`src/rtl/reg_file_sb_pkg.sv`:
```
// Shared types and default sizing for the reg_file_sb register file.
// Optional write-to-read forwarding is enabled in the top by REG_FILE_SB_BYPASS_EN.
package reg_file_sb_pkg;

    localparam int DATA_W_DEF = 24;
    localparam int ADDR_W_DEF = 3;

    typedef enum logic [0:0] {
        IDLE  = 1'b0,
        CLEAR = 1'b1
    } state_t;

    // Index 0 is hardwired when the zero-register option is on.
    function automatic logic is_zero_reg(input logic r0_zero, input logic idx_is_zero);
        return r0_zero & idx_is_zero;
    endfunction

endpackage

```
`src/rtl/reg_file_sb_scoreboard.sv`:
```
// Pending-bit scoreboard: one bit per register, set by pend_set, cleared by an
// accepted write, flushed wholesale when a clear sweep starts.
import reg_file_sb_pkg::*;

module reg_file_sb_scoreboard #(
    parameter int ADDR_W  = ADDR_W_DEF,
    parameter bit R0_ZERO = 1'b1
) (
    input  logic              clk,
    input  logic              rst_n,
    input  logic              set,
    input  logic [ADDR_W-1:0] set_addr,
    input  logic              clr,
    input  logic [ADDR_W-1:0] clr_addr,
    input  logic              flush,
    input  logic [ADDR_W-1:0] rsel1,
    input  logic [ADDR_W-1:0] rsel2,
    output logic              pend1,
    output logic              pend2
);

    localparam int DEPTH = 2 ** ADDR_W;

    logic [DEPTH-1:0] pend_r;
    logic [DEPTH-1:0] set_mask_s;
    logic [DEPTH-1:0] clr_mask_s;
    logic [DEPTH-1:0] masked_s;
    logic [DEPTH-1:0] pend_next_s;

    // Next-state bits: clear applied first so a same-index set wins.
    always_comb begin
        set_mask_s  = set ? (DEPTH'(1) << set_addr) : {DEPTH{1'b0}};
        clr_mask_s  = clr ? (DEPTH'(1) << clr_addr) : {DEPTH{1'b0}};
        masked_s    = (pend_r & ~clr_mask_s) | set_mask_s;
        pend_next_s = {masked_s[DEPTH-1:1], (R0_ZERO ? 1'b0 : masked_s[0])};
    end

    // Scoreboard state register.
    always_ff @(posedge clk or negedge rst_n) begin
        if (!rst_n) begin
            pend_r <= {DEPTH{1'b0}};
        end else if (flush) begin
            pend_r <= {DEPTH{1'b0}};
        end else begin
            pend_r <= pend_next_s;
        end
    end

    assign pend1 = pend_r[rsel1];
    assign pend2 = pend_r[rsel2];

endmodule

```
`src/rtl/reg_file_sb.sv`:
```
// Register file with pending-bit scoreboard and a DEPTH-cycle soft-clear sweep.
// Define REG_FILE_SB_BYPASS_EN to forward an accepted write to matching read ports.
import reg_file_sb_pkg::*;

module reg_file_sb #(
    parameter int DATA_W  = DATA_W_DEF,
    parameter int ADDR_W  = ADDR_W_DEF,
    parameter bit R0_ZERO = 1'b1
) (
    input  logic              clk,
    input  logic              rst_n,
    input  logic              we,
    input  logic [ADDR_W-1:0] waddr,
    input  logic [DATA_W-1:0] wdata,
    input  logic [ADDR_W-1:0] rsel1,
    input  logic [ADDR_W-1:0] rsel2,
    output logic [DATA_W-1:0] rdata1,
    output logic [DATA_W-1:0] rdata2,
    input  logic              pend_set,
    input  logic [ADDR_W-1:0] pend_addr,
    output logic              pend1,
    output logic              pend2,
    input  logic              clr_req,
    output logic              clr_busy
);

    localparam int DEPTH = 2 ** ADDR_W;
    localparam logic [ADDR_W-1:0] LAST_IDX = ADDR_W'(DEPTH - 1);

    state_t            state_r;
    logic [ADDR_W-1:0] cnt_r;
    logic              clr_busy_r;
    logic [DATA_W-1:0] regs_r [DEPTH];

    logic              idle_s;
    logic              wr_acc_s;
    logic              flush_s;
    logic              set_s;
    logic              hit1_s;
    logic              hit2_s;
    logic [DATA_W-1:0] base1_s;
    logic [DATA_W-1:0] base2_s;
    logic              sb_pend1_s;
    logic              sb_pend2_s;

    // Write acceptance and scoreboard controls are only live in IDLE.
    always_comb begin
        idle_s   = (state_r == IDLE);
        wr_acc_s = idle_s & we & ~is_zero_reg(R0_ZERO, (waddr == ADDR_W'(0)));
        flush_s  = idle_s & clr_req;
        set_s    = idle_s & pend_set;
    end

    // Register array, sweep counter and FSM share one sequential process.
    always_ff @(posedge clk or negedge rst_n) begin
        if (!rst_n) begin
            state_r    <= IDLE;
            cnt_r      <= {ADDR_W{1'b0}};
            clr_busy_r <= 1'b0;
            for (int i = 0; i < DEPTH; i++) begin
                regs_r[i] <= {DATA_W{1'b0}};
            end
        end else begin
            case (state_r)
                IDLE: begin
                    if (wr_acc_s) begin
                        regs_r[waddr] <= wdata;
                    end
                    if (clr_req) begin
                        state_r    <= CLEAR;
                        cnt_r      <= {ADDR_W{1'b0}};
                        clr_busy_r <= 1'b1;
                    end
                end
                CLEAR: begin
                    regs_r[cnt_r] <= {DATA_W{1'b0}};
                    cnt_r         <= cnt_r + ADDR_W'(1);
                    if (cnt_r == LAST_IDX) begin
                        state_r    <= IDLE;
                        clr_busy_r <= 1'b0;
                    end
                end
                default: begin
                    state_r    <= IDLE;
                    cnt_r      <= {ADDR_W{1'b0}};
                    clr_busy_r <= 1'b0;
                end
            endcase
        end
    end

    reg_file_sb_scoreboard #(
        .ADDR_W  (ADDR_W),
        .R0_ZERO (R0_ZERO)
    ) u_scoreboard (
        .clk      (clk),
        .rst_n    (rst_n),
        .set      (set_s),
        .set_addr (pend_addr),
        .clr      (wr_acc_s),
        .clr_addr (waddr),
        .flush    (flush_s),
        .rsel1    (rsel1),
        .rsel2    (rsel2),
        .pend1    (sb_pend1_s),
        .pend2    (sb_pend2_s)
    );

    // Read ports; wr_acc_s already excludes index 0 and the CLEAR state.
    always_comb begin
        base1_s = is_zero_reg(R0_ZERO, (rsel1 == ADDR_W'(0))) ? {DATA_W{1'b0}} : regs_r[rsel1];
        base2_s = is_zero_reg(R0_ZERO, (rsel2 == ADDR_W'(0))) ? {DATA_W{1'b0}} : regs_r[rsel2];
`ifdef REG_FILE_SB_BYPASS_EN
        hit1_s  = wr_acc_s & (waddr == rsel1);
        hit2_s  = wr_acc_s & (waddr == rsel2);
`else
        hit1_s  = 1'b0;
        hit2_s  = 1'b0;
`endif
        rdata1  = hit1_s ? wdata : base1_s;
        rdata2  = hit2_s ? wdata : base2_s;
        pend1   = hit1_s ? 1'b0 : sb_pend1_s;
        pend2   = hit2_s ? 1'b0 : sb_pend2_s;
    end

    assign clr_busy = clr_busy_r;

endmodule
```
`config.mk`:
```
export PLATFORM = ihp-sg13g2
export DESIGN_NAME = reg_file_sb
export DESIGN_NICKNAME = d
export VERILOG_FILES = /design/src/rtl/reg_file_sb_pkg.sv /design/src/rtl/reg_file_sb_scoreboard.sv /design/src/rtl/reg_file_sb.sv
export SDC_FILE = /design/constraint.sdc
export NUM_CORES = 1
export LEC_CHECK = 0
export ABC_AREA = 1
export ABC_CLOCK_PERIOD_IN_PS = 1730
export BUFFER_PORTS_ARGS = -buffer_cell sg13g2_buf_2
export CAP_MARGIN = 30
export CORE_MARGIN = 20
export CORE_UTILIZATION = 65
export CTS_CLUSTER_DIAMETER = 100
export DETAILED_ROUTE_END_ITERATION = 7
export GPL_ROUTABILITY_DRIVEN = 0
export PLACE_DENSITY = 0.87
export RECOVER_POWER = 50
export SYNTH_ARGS = -nofsm -noshare
export SYNTH_HDL_FRONTEND = slang
export SYNTH_SLANG_ARGS = --single-unit
```
`constraint.sdc`:
```
create_clock -name clk -period 1.73 [get_ports clk]
set_input_delay 0.0865 -clock clk [delete_from_list [all_inputs] [get_ports clk]]
set_output_delay 0.0865 -clock clk [all_outputs]
set_load 0.005 [all_outputs]
```
==> Yosys cells after proc, flatten, opt, wreduce, memory -nomap -nowiden <==
Index checks and enable logic that the tools add are counted.
{ "classes": {"add_sub_neg": 1, "magnitude_cmp": 8, "n_eq_ne": 4, "shift": 2, "n_mux": 30, "bitwise_logic": 15, "n_reduce_logical": 6} }
{ "ops": {"columns": ["operator", "n"], "rows": [
  ["$pmux 192 s2", 1],
  ["$and 192x192->192", 1],
  ["$bwmux 192", 1],
  ["$mux 192", 1],
  ["$mux 24", 8],
  ["$not 192->192", 1],
  ["$bmux 24 s3", 2],
  ["$demux 24 s3", 2],
  ["$mux 8", 3],
  ["$ge 4x4->1 const B", 4],
  ["$not 3->4", 4],
  ["$shl 1x3->8 const A", 2],
  ["$logic_not 3->1", 3],
  ["$and 8x8->8", 1],
  ["$lt 3x4->1 const B", 2],
  ["$lt 4x1->1 const B", 2],
  ["$not 8->8", 1],
  ["$or 8x8->8", 1],
  ["$bmux 1 s3", 2],
  ["$mux 1", 6],
  ["$pmux 3 s2", 1],
  ["$and 1x1->1", 4],
  ["$ne 2x1->1 const B", 2],
  ["$pmux 1 s2", 2],
  ["7 further kinds", 9]
]} }
{ "word_totals": {"ff_bits": 205, "input_bits": 41, "output_inout_bits": 51, "wordCells": 78} }

==> Depth between registers and ports, before layout <==
Gate-level depths: netlist of run 1.
{ "logic_depth": {"ltp_word": 8, "depth_mapped": 9, "mapped_depth_nobuf": 7} }

==> Modules after synthesis <==
From an unflattened synthesis of run 1, not the netlist that was laid out.
{ "hier_totals": {"cells_unflattened": 2061, "area_unflattened_um2": 25341.7} }
{ "by_module_without_submodules": {"columns": ["mod", "instances", "cells_per_inst", "area_per_inst_um2", "seq_area_each_um2"], "rows": [
  ["reg_file_sb", 1, 1977, 24367.4, 9650.8],
  ["reg_file_sb_scoreboard", 1, 84, 974.3, 342.9]
]} }

==> Worst setup path before layout of run 1 <==
No wires, ideal clock.
{ "synth_path": {"path_type": "reg2reg", "start": "register state_r", "end": "register regs_r[120] (netlist name)", "arrival_time_ns": 0.796, "setup_slack_ns": 0.812, "path_stages_with_launch": 10, "synth_period_minus_slack_ns": 0.918, "path_cell_list": "dfrbpq_1 buf_8 inv_8 nand2_2 inv_4 nand2_2 o21ai_1 buf_2 buf_8 o21ai_1"} }
{ "synth_via": {"elab_chain_cells": 4, "word_cells_on_any_way": 5, "cone_classes": "eq/ne: 1; mux: 1; bitwise: 3"} }
{ "synth_lines": {"columns": ["element", "line_no", "rtl"], "rows": [
  ["from (decl)", "reg_file_sb.sv:30", "state_t state_r;"],
  ["from (signal assigned)", "reg_file_sb.sv:57", "state_r <= IDLE;"],
  ["from (signal assigned)", "reg_file_sb.sv:70", "state_r <= CLEAR;"],
  ["from (signal assigned)", "reg_file_sb.sv:79", "state_r <= IDLE;"],
  ["$not 1->1", null, null],
  ["$and 1x1->1 (2 in series)", "reg_file_sb.sv:49", "wr_acc_s = idle_s & we & ~is_zero_reg(R0_ZERO, (waddr == ADDR_W'(0)));"],
  ["$ne 2x1->1 (no source line)", null, null],
  ["to (signal, indexed assignment)", "reg_file_sb.sv:61", "regs_r[i] <= {DATA_W{1'b0}};"],
  ["to (signal, indexed assignment)", "reg_file_sb.sv:67", "regs_r[waddr] <= wdata;"],
  ["to (signal, indexed assignment)", "reg_file_sb.sv:76", "regs_r[cnt_r] <= {DATA_W{1'b0}};"],
  ["to (decl)", "reg_file_sb.sv:33", "logic [DATA_W-1:0] regs_r [DEPTH];"]
]} }
Parallel ways exist; a longest one is shown, timed or not.
A chain may end at the register's enable or synchronous reset.

==> Worst setup path in the final report of run 1 <==
{ "layout_path": {"start": "register state_r", "end": "register regs_r[34] (netlist name)"} }
Same word-level chain as after synthesis.

==> metrics.txt, run 1 <==
initial antenna violation count=0; vias=around 13,000; first-pass GRT wire length=between 80 and 90 mm; clock skew=0.006796 ns; max-fanout violation count=0; syn avg cell area=12.88 sq um; fin crit share=87.56%; Final Max Tran Viols=0; most frequent CP cell=buf_1; register bit count reported by yosys=a little over 200; Gate power share=19.3%; Syn Inst Count=1,707; Nets=1,974; top cells by count, synth=nand2_1 (485), inv_1 (211), nand3_1 (205); Die X=between 200 and 250 microns; critical path required time=between 1.5 and 2 ns; clock tree buffer depth=3; Pre-antenna DRT Iters=5; leak pwr=between 600 and 700 nW; Hold WC Path Type=primary input to flip-flop; die area=0.05015 sq mm; post-DP HPWL=42.26 mm; Max Cap Violations=0; switching portion of total power=around a quarter; DRT iter0 DRCs=914; Fmax=660.2 MHz; switching power=~3.6 mW; drt wl/cell=29.37 microns; commonest register cell after synthesis=dfrbpq_1; cts bufs inserted=31; Critical Path Fanout Max=8; top-count cell post-synth=nand2_1; share of layout cells above drive strength 1=7.963%; Tapcells=0; clock share of power=27.1%; pwr dens=589.8 mW/mm^2; Diodes inserted=0; GR Overflow Total=0; Int Power=~11 mW; element type at the critical path end=flip-flop; final hold slack=~0.017 ns; Reg clk slew, reported paths=approximately 0.03 ns; WL final=56.80 mm; All-Layer GR Usage=between 10 and 15%; Area contributors post-synth=dfrbpq_1 (45%), nand2_1 (16%), nand3_1 (8.5%); Post-DRT Antenna Nets=0; YS warnings=1; Mapped Area=roughly 0.022 sq mm; FP Rows=47; Mapped Nets=1,748; Cell variety after synth=23; Worst-Skew Late Latency=0.30 ns; crit start category=flip-flop; worst-path cell chain=inv_8 > nand2_2 > nor2_1 > buf_1 > buf_1 > nand2_1 > o21ai_1; RSZ-0062 raised after global routing=no; Post-Place Cells=1,878; die height=223.9 microns; sequential-to-total area share from yosys stat=45.44%; Yosys top cell area share=45.44%; critical path class=flip-flop to flip-flop; part of the power in registers=~54%; non-filler cells in the finished layout=1,934; maximum vdd drop=9.685 mV; largest net degree at the start of global routing=9; port bufs=91; Top Ports=92; Starting Density=67.51%; Max stage delay on crit path=0.28 ns; Final setup viols=0; H-tree depth=2; Root Buffer=buf_8; Slew HR=about three quarters; P&R area growth vs syn=12.71%; clock sinks=204; Core Util, Final=76.09%; vias in the first global route=between 10,000 and 15,000; CTS tree=built; largest area contributor in the synthesized netlist=dfrbpq_1; Worst EP arrival=1.68 ns; core area=0.03258 sq mm; DRC=0; CP max-delay cell=buf_1; outcome=finished clean; worst slew pin tran=about 0.65 ns; Hold Vio Cnt, Final=0; Post-CTS Resized=0; Tmin final=about 1.5 ns; Setup TNS Final=0 ns; via density per instance=6.542
cell families after synthesis:
family / Yosys count / synth area share, %
buffers and inverters: 339 / 11.29
AO/OA/AOI/OAI: 257 / 10.62
AND/OR/NAND/NOR: 907 / 32.65
flip-flops: 204 / 45.44
through the flow:
step / setup WS, ns / power, mW / cell area, sq um
after CTS: 0.2426 / 14.52 / 24810
after global placement: 0.2905 / 10.49 / 23050
final: 0.2152 / 14.62 / 24790
after detailed placement: 0.2478 / 10.58 / 23050
after floorplan: 0.8117 / 9.718 / 21990
after global routing: 0.1518 / 15.05 / 24790
state kept, by name (all words and copies together) (netlist names):
signal and flops:
clr_busy 1, cnt_r 3, regs_r 192, state_r 1
u_scoreboard.pend_r 7
critical path: cells and delay by family, from the launching register on:
kind	cells	cell delay, ns
buffers and inverters	3	0.57
and+or+nand+nor	3	0.49
DFF	1	0.27
AOI/OAI and AO/OA	1	0.05
cells in the final DEF (no fill, tap or decap), drive strengths merged:
master	instances
a21o	1
a21oi	73
and2	1
and3	1
buf	322
dfrbpq	204
dlygate4sd3	22
inv	222
nand2	492
nand2b	35
nand3	205
nor2	116
nor2b	50
nor3	7
o21ai	183
repair_timing:
| item | CTS | global route |
|---|---|---|
| setup buffers | 0 | 0 |
| endpoints found under the setup margin | 0 | 0 |
| hold buffers | 22 | 0 |
| hold endpoints to repair | 60 | 0 |
cell type report:
cell class | instances | area (sq um)
Multi-Input combinational cell | 1164 | 9509
Fill cell | 1453 | 7787
Sequential cell | 204 | 9994
Timing Repair Buffer | 311 | 2651
Clock buffer | 33 | 1388
Inverter | 221 | 1236
Clock inverter | 1 | 10.89
worst paths after layout:
kind	startpoint	slack, ns	end	depth (start not counted)
max in group asynchronous	rst_n	0.73	regs_r[134]	4
min in group asynchronous	rst_n	0.37	regs_r[159]	2
setup / recovery	state_r	0.22	regs_r[34]	7
hold reg to reg	regs_r[190]	0.27	regs_r[190]	2
hold / removal	wdata[13]	0.02	regs_r[13]	3
setup reg to reg	state_r	0.22	regs_r[34]	7
power groups by stage:
| stage | combinational [mW] | clock [mW] | sequential [mW] |
|---|---|---|---|
| CTS | 2.76 | 3.94 | 7.82 |
| finish | 2.83 | 3.96 | 7.83 |
| global placement | 2.64 | 0 | 7.85 |
| floorplan | 1.94 | 0 | 7.77 |
| global route | 3.08 | 4.09 | 7.88 |
| detailed placement | 2.71 | 0 | 7.87 |
layer usage:
layer	global-route usage [%]	up-vias	wire (microns)
Metal5	0	-	123
Metal4	1.364	22	6299
Metal3	23.49	925	25500
Metal2	35.27	5743	24880
Metal1	-	5962	-
Note: power is estimated with default switching activity, not from simulation.
==> inputs of run 2 (changes only) <==
BUFFER_PORTS_ARGS = -buffer_cell sg13g2_buf_4   (was -buffer_cell sg13g2_buf_2)
CTS_CLUSTER_SIZE = 6   (was not set)
PLACE_DENSITY = 0.86   (was 0.87)
SYNTH_HIERARCHICAL = 1   (was not set)
==> metrics.txt, run 2 <==
outcome=finished clean (unchanged); Yosys top cell area share=39.44% (was 45.44%); Final Max Tran Viols=0 (unchanged); Starting Density=66.63% (was 67.51%); Core Util, Final=76.17% (was 76.09%); part of the power in registers=48.8% (was 53.6%); syn avg cell area=12.30 sq um (was 12.88 sq um); CTS tree=built (unchanged); clock sinks=204 (unchanged); commonest non-fill, non-tap cells in the layout=nand2_1 (902), nand3_1 (326), buf_1 (220) (was nand2_1 (485), inv_1 (211), nand3_1 (205)); Largest Register=regs_r (unchanged); Worst EP arrival=1.67 ns (was 1.68 ns); die height=237.5 microns (was 223.9 microns); WL final=64.36 mm (was 56.80 mm); switching power=4.382 mW (was 3.590 mW); Reg2Reg Depth=6 (was 7); via density per instance=6.291 (was 6.542); element type at the critical path end=flip-flop (unchanged); Hold Vio Cnt, Final=0 (unchanged); fillers=1,648 (was 1,453); final hold slack=0.02512 ns (was 0.01674 ns); area post-placement=0.02656 sq mm (was 0.02305 sq mm); Syn Inst Count=2,061 (was 1,707); Post-Place Cells=2,251 (was 1,878); Fmax=672.2 MHz (was 660.2 MHz); Diodes inserted=0 (unchanged); most common cell after layout, fill and taps aside=nand2_1 (unchanged); initial antenna violation count=0 (unchanged); clock tree buffer depth=3 (unchanged); Area contributors post-synth=dfrbpq_1 (39%), nand2_1 (26%), nand3_1 (12%) (was dfrbpq_1 (45%), nand2_1 (16%), nand3_1 (8.5%)); top cells by count, synth=nand2_1 (899), nand3_1 (326), dfrbpq_1 (204) (was nand2_1 (485), inv_1 (211), nand3_1 (205)); Nets=2,364 (was 1,974); fin crit share=85.99% (was 87.56%); Hold Crit Depth=3 (unchanged); Mapped Area=0.02534 sq mm (was 0.02199 sq mm); critical path required time=1.91 ns (was 1.89 ns); Cell variety after synth=26 (was 23); Die X=237.5 microns (was 223.9 microns); Mapped Nets=2,102 (was 1,748); max-fanout violation count=0 (unchanged); Hold EP=state_r (was regs_r[13]); top-count cell post-synth=nand2_1 (unchanged); Largest regs=regs_r: 192 flops, u_scoreboard/pend_r: 7 flops, cnt_r: 3 flops (was regs_r: 192 flops, u_scoreboard.pend_r: 7 flops, cnt_r: 3 flops); H-tree depth=3 (was 2); maximum vdd drop=12.11 mV (was 9.685 mV); YS warnings=4 (was 1); clock skew=0.007748 ns (was 0.006796 ns); register bit count reported by yosys=204 (unchanged); Tapcells=0 (unchanged); die area=0.05638 sq mm (was 0.05015 sq mm); largest area contributor in the synthesized netlist=dfrbpq_1 (unchanged); Reg clk slew, reported paths=0.02 ns (was 0.03 ns); post-DP HPWL=47.76 mm (was 42.26 mm); All-Layer GR Usage=15.18% (was 14.68%); pwr dens=597.6 mW/mm^2 (was 589.8 mW/mm^2); GR Overflow Total=0 (unchanged); Hold Crit Start=clr_req (was wdata[13]); Tmin final=1.488 ns (was 1.515 ns); first-pass GRT wire length=99.42 mm (was 86.54 mm); Largest register FFs=192 (unchanged); DRC=0 (unchanged); Root Buffer=buf_8 (unchanged); switching portion of total power=25.31% (was 24.55%); DRT iter0 DRCs=1,356 (was 914); Pre-antenna DRT Iters=6 (was 5); total power=17.31 mW (was 14.62 mW); worst slew pin tran=0.4262 ns (was 0.6452 ns); critical path class=flip-flop to flip-flop (unchanged); Final setup viols=0 (unchanged); cts bufs inserted=43 (was 31); share of layout cells above drive strength 1=12.38% (was 7.963%); Post-CTS Resized=0 (unchanged); PnR worst setup slack=0.2424 ns (was 0.2152 ns); non-filler cells in the finished layout=2,327 (was 1,934); P&R area growth vs syn=14.31% (was 12.71%); Max Cap Violations=0 (unchanged); Post-DRT Antenna Nets=0 (unchanged); crit start category=flip-flop (unchanged); vias=14,639 (was 12,652); Int Power=12.93 mW (was 11.03 mW); Gate power share=20.0% (was 19.3%); core area=0.03803 sq mm (was 0.03258 sq mm); vias in the first global route=14,002 (was 12,002); port bufs=91 (unchanged); cell area after layout=0.02897 sq mm (was 0.02479 sq mm); Hold WC Path Type=primary input to flip-flop (unchanged); Setup TNS Final=0 ns (unchanged); Reg2Reg Launch Point=state_r (unchanged); clock share of power=31.1% (was 27.1%); Top Ports=92 (unchanged); r2r setup slk=0.24 ns (was 0.22 ns); Slew HR=83.00% (was 74.27%); RSZ-0062 raised after global routing=no (unchanged); Worst-Skew Late Latency=0.31 ns (was 0.30 ns); leak pwr=778.5 nW (was 633.9 nW); pre-CTS setup slack=0.3947 ns (was 0.2478 ns); drt wl/cell=27.66 microns (was 29.37 microns); FF-to-FF End=regs_r[141] (was regs_r[34]); sequential-to-total area share from yosys stat=39.44% (was 45.44%); largest net degree at the start of global routing=9 (unchanged); FP Rows=51 (was 47); Critical Path Fanout Max=8 (unchanged); commonest register cell after synthesis=dfrbpq_1 (unchanged)
-- run 2: cell count changes after synthesis, moves of 11 or more --
cell,previous run,this run
a21oi_1,73,10
buf_1,33,18
buf_2,65,54
buf_4,6,26
buf_8,14,37
inv_1,211,184
nand2_1,485,899
nand2_2,7,94
nand2b_1,34,0
nand3_1,205,326
nor2_1,110,83
nor2b_1,50,63
nor2b_2,0,19
o21ai_1,183,8
-- run 2: per-layer routing --
layer	wire, microns	global-route usage [%]
Metal3	27910	23.30
Metal5	112	0
Metal4	6356	1.423
Metal2	29980	37.62
-- run 2: critical path, cell delays in order, from the launching register on --
cell,delay (ns)
dfrbpq_1,0.22
inv_1,0.14
nor2_1,0.19
nand3_1,0.42
buf_1,0.24
nand3_1,0.09
nand2_1,0.06
-- run 2: power by group through the flow --
stage               combinational, mW  clock [mW]  sequential (mW)
finish                           3.47        5.38             8.45
global route                     3.83        5.55             8.52
CTS                              3.41        5.35             8.44
detailed placement               3.30           0             8.47
global placement                 3.18           0             8.46
floorplan                        2.44           0             8.28
-- run 2: final cells by class --
cell class | instances | area [sq um] | area share (%)
multi-input cells | 1522 | 12300 | 42.46
repair buffers | 352 | 3502 | 12.09
inverters | 200 | 1147 | 3.959
clock buffers | 49 | 2027 | 6.997
flip-flops and latches | 204 | 9994 | 34.50
-- run 2: repair_timing --
action / in CTS / in global routing
endpoints found under the hold margin: 54 / 0
hold buffers: 27 / 0
setup buffers: 0 / 0
-- run 2: worst max-delay path by stage --
stage / slack (ns) / start / cells after the start / endpoint
2_1_floorplan: 0.88 / state_r / 7 / u_scoreboard/pend_r[6]
3_3_place_gp: 0.43 / rsel2[0] / 10 / rdata2[12]
3_5_place_dp: 0.39 / rsel2[2] / 11 / rdata2[15]
4_1_cts: 0.31 / state_r / 7 / u_scoreboard/pend_r[7]
5_1_grt: 0.12 / state_r / 6 / regs_r[141]
6_report: 0.24 / state_r / 6 / regs_r[141]
-- run 2: kinds of logic after synthesis --
group           count (synthesis)  synth area share, %
flops                         204                39.44
simple gates                 1501                47.80
compound gates                 21               0.8017
buf+inv                       335                11.96
==> inputs of run 3 (changes only) <==
ABC_AREA = not set   (was 1)
PLACE_DENSITY = 0.88   (was 0.86)
==> metrics.txt, run 3 <==
Critical Path Fanout Max=7 (was 8); Area contributors post-synth=dfrbpq_1 (42%), mux2_1 (23%), a21oi_1 (6.7%) (was dfrbpq_1 (39%), nand2_1 (26%), nand3_1 (12%)); top cells by count, synth=mux2_1 (262), dfrbpq_1 (180), a21oi_1 (153) (was nand2_1 (899), nand3_1 (326), dfrbpq_1 (204)); Mapped Nets=1,213 (was 2,102); Diodes inserted=0 (unchanged); register area=0.008818 sq mm (was 0.009994 sq mm); via density per instance=7.090 (was 6.291); vias=9,905 (was 14,639); Max stage delay on crit path=0.35 ns (was 0.42 ns); Slew HR=75.93% (was 83.00%); CTS tree=built (unchanged); most common cell after layout, fill and taps aside=mux2_1 (was nand2_1); Fmax=624.1 MHz (was 672.2 MHz); Root Buffer=buf_8 (unchanged); Largest Register=regs_r (unchanged); clock skew=0.02340 ns (was 0.007748 ns); leak pwr=659.6 nW (was 778.5 nW); non-filler cells in the finished layout=1,397 (was 2,327); fillers=1,153 (was 1,648); Starting Density=66.95% (was 66.63%); WL final=46.20 mm (was 64.36 mm); first-pass GRT wire length=71.25 mm (was 99.42 mm); clock tree buffer depth=3 (unchanged); Final Max Tran Viols=0 (unchanged); top-count cell post-synth=mux2_1 (was nand2_1); failing checks=max-fanout violations; core area=0.03105 sq mm (was 0.03803 sq mm); Tmin final=1.602 ns (was 1.488 ns); die height=218.8 microns (was 237.5 microns); register bit count reported by yosys=180 (was 204); DRT iter0 DRCs=791 (was 1,356); initial antenna violation count=0 (unchanged); pwr dens=670.0 mW/mm^2 (was 597.6 mW/mm^2); sequential-to-total area share from yosys stat=42.42% (was 39.44%); FP Rows=46 (was 51); largest area contributor in the synthesized netlist=dfrbpq_1 (unchanged); Pre-antenna DRT Iters=5 (was 6); commonest non-fill, non-tap cells in the layout=mux2_1 (262), dfrbpq_1 (180), buf_1 (159) (was nand2_1 (902), nand3_1 (326), buf_1 (220)); Worst-Skew Late Latency=0.39 ns (was 0.31 ns); Post-DRT Antenna Nets=0 (unchanged); fin crit share=92.62% (was 85.99%); share of layout cells above drive strength 1=12.03% (was 12.38%); final hold slack=0.07340 ns (was 0.02512 ns); largest net degree at the start of global routing=17 (was 9); die area=0.04788 sq mm (was 0.05638 sq mm); Setup TNS Final=0 ns (unchanged); worst-path cell chain=buf_1 > nor2b_1 > buf_1 > buf_1 > a21oi_1 > mux2_1 (was inv_1 > nor2_1 > nand3_1 > buf_1 > nand3_1 > nand2_1); DRC=0 (unchanged); Tapcells=0 (unchanged); outcome=finished with violations (was finished clean); H-tree depth=5 (was 3); RSZ-0062 raised after global routing=no (unchanged); Post-Place Cells=1,305 (was 2,251); Hold Vio Cnt, Final=0 (unchanged); crit start category=flip-flop (unchanged); Top Ports=92 (unchanged); port bufs=91 (unchanged); vias in the first global route=9,840 (was 14,002); Reg clk slew, reported paths=0.03 ns (was 0.02 ns); Die X=218.8 microns (was 237.5 microns); Post-CTS Resized=0 (unchanged); Mapped Area=0.02079 sq mm (was 0.02534 sq mm); Syn Inst Count=1,172 (was 2,061); Nets=1,428 (was 2,364); critical path required time=1.99 ns (was 1.91 ns); CP bufs+invs=3 (was 2); maximum vdd drop=9.164 mV (was 12.11 mV); total power=15.99 mW (was 17.31 mW); element type at the critical path end=flip-flop (unchanged); All-Layer GR Usage=12.78% (was 15.18%); Yosys top cell area share=42.42% (was 39.44%); most frequent CP cell=buf_1 (was nand3_1); Largest register FFs=168 (was 192); P&R area growth vs syn=14.84% (was 14.31%); drt wl/cell=33.07 microns (was 27.66 microns); CP top delay family=buffers and inverters (was simple AND/OR/NAND/NOR gates); Post-CTS Hold Buffers=30 (was 27); Max Cap Violations=0 (unchanged); syn avg cell area=17.74 sq um (was 12.30 sq um); Worst EP arrival=1.86 ns (was 1.67 ns); critical path class=flip-flop to flip-flop (unchanged); YS warnings=4 (unchanged); worst slew pin tran=0.6036 ns (was 0.4262 ns); area occupied by multi-input gates=0.009482 sq mm (was 0.01230 sq mm); Final setup viols=0 (unchanged); postcts setup bufs=0 (unchanged); clock sinks=180 (was 204); GR Overflow Total=0 (unchanged); Largest regs=regs_r: 168 flops, u_scoreboard/pend_r: 7 flops, cnt_r: 3 flops (was regs_r: 192 flops, u_scoreboard/pend_r: 7 flops, cnt_r: 3 flops); max-fanout violation count=1 (was 0); cts bufs inserted=49 (was 43); post-DP HPWL=34.44 mm (was 47.76 mm); CP max-delay cell=nor2b_1 (was nand3_1); commonest register cell after synthesis=dfrbpq_1 (unchanged); Hold WC Path Type=primary input to flip-flop (unchanged); Cell variety after synth=31 (was 26)
## run 3: cell count changes after synthesis, sizes merged, moves of 53 or more
cell	before	now
mux2	0	266
nor2	92	5
inv	200	145
a21oi	12	153
nor2b	82	15
a221oi	0	94
nand2	993	9
nand2b	1	54
nand3	326	5
## run 3: worst register-to-register path, stage delays in order (launching register included)
cell and delay [ns]:
dfrbpq_1 0.23, buf_1 0.14, nor2b_1 0.35, buf_1 0.25, buf_1 0.23, a21oi_1 0.13, mux2_1 0.14
## run 3: path summary, 6_finish.rpt
kind,slack (ns),cells after the start,startpoint,endpoint
max in group asynchronous,0.88,4,rst_n,regs_r[132]
worst max-delay path,0.13,6,cnt_r[0],regs_r[163]
worst min-delay path,0.07,4,waddr[2],u_scoreboard/pend_r[4]
min in group asynchronous,0.25,2,rst_n,regs_r[103]
worst min register to register,0.32,2,u_scoreboard/pend_r[4],u_scoreboard/pend_r[4]
worst max register to register,0.13,6,cnt_r[0],regs_r[163]
## run 3: routing by layer
metal	global-route usage, %	vias up	share of wire, %	routed length [microns]
Metal1	-	4700	-	-
Metal4	0.2118	9	5.7	2615
Metal3	20.78	457	46	21160
Metal5	0	-	0.15	68
Metal2	31.30	4739	48	22360
## run 3: metrics by stage
stage / instance area, sq um / util [%] / setup WS, ns
2_1_floorplan: 20790 / - / 0.7544
3_3_place_gp: 21830 / 70.32 / 0.3610
3_5_place_dp: 21830 / 70.32 / 0.2888
4_1_cts: 23890 / 76.96 / 0.2209
5_1_grt: 23870 / 76.88 / 0.05157
6_report: 23870 / 76.88 / 0.1277
## run 3: cell families after synthesis
logic type	synth area share (%)
simple gates	5.735
buf+inv	11.92
mux	23.80
compound gates	15.97
flops	42.42
xor+xnor	0.1397
## run 3: power breakdown
part           internal, mW  switching (mW)  total (mW)
clock                  2.77            1.40        4.16
combinational          1.89            2.22        4.10
sequential             7.23           0.497        7.73
total                  11.9            4.11        16.0
## run 3: area by class of cell
| type | count | area share (%) |
|---|---|---|
| clock buffer | 49 | 6.301 |
| clock inverter | 12 | 0.2736 |
| inverter | 145 | 3.306 |
| multi-input combinational | 709 | 39.72 |
| sequential | 180 | 36.94 |
| timing repair buffer | 302 | 13.45 |
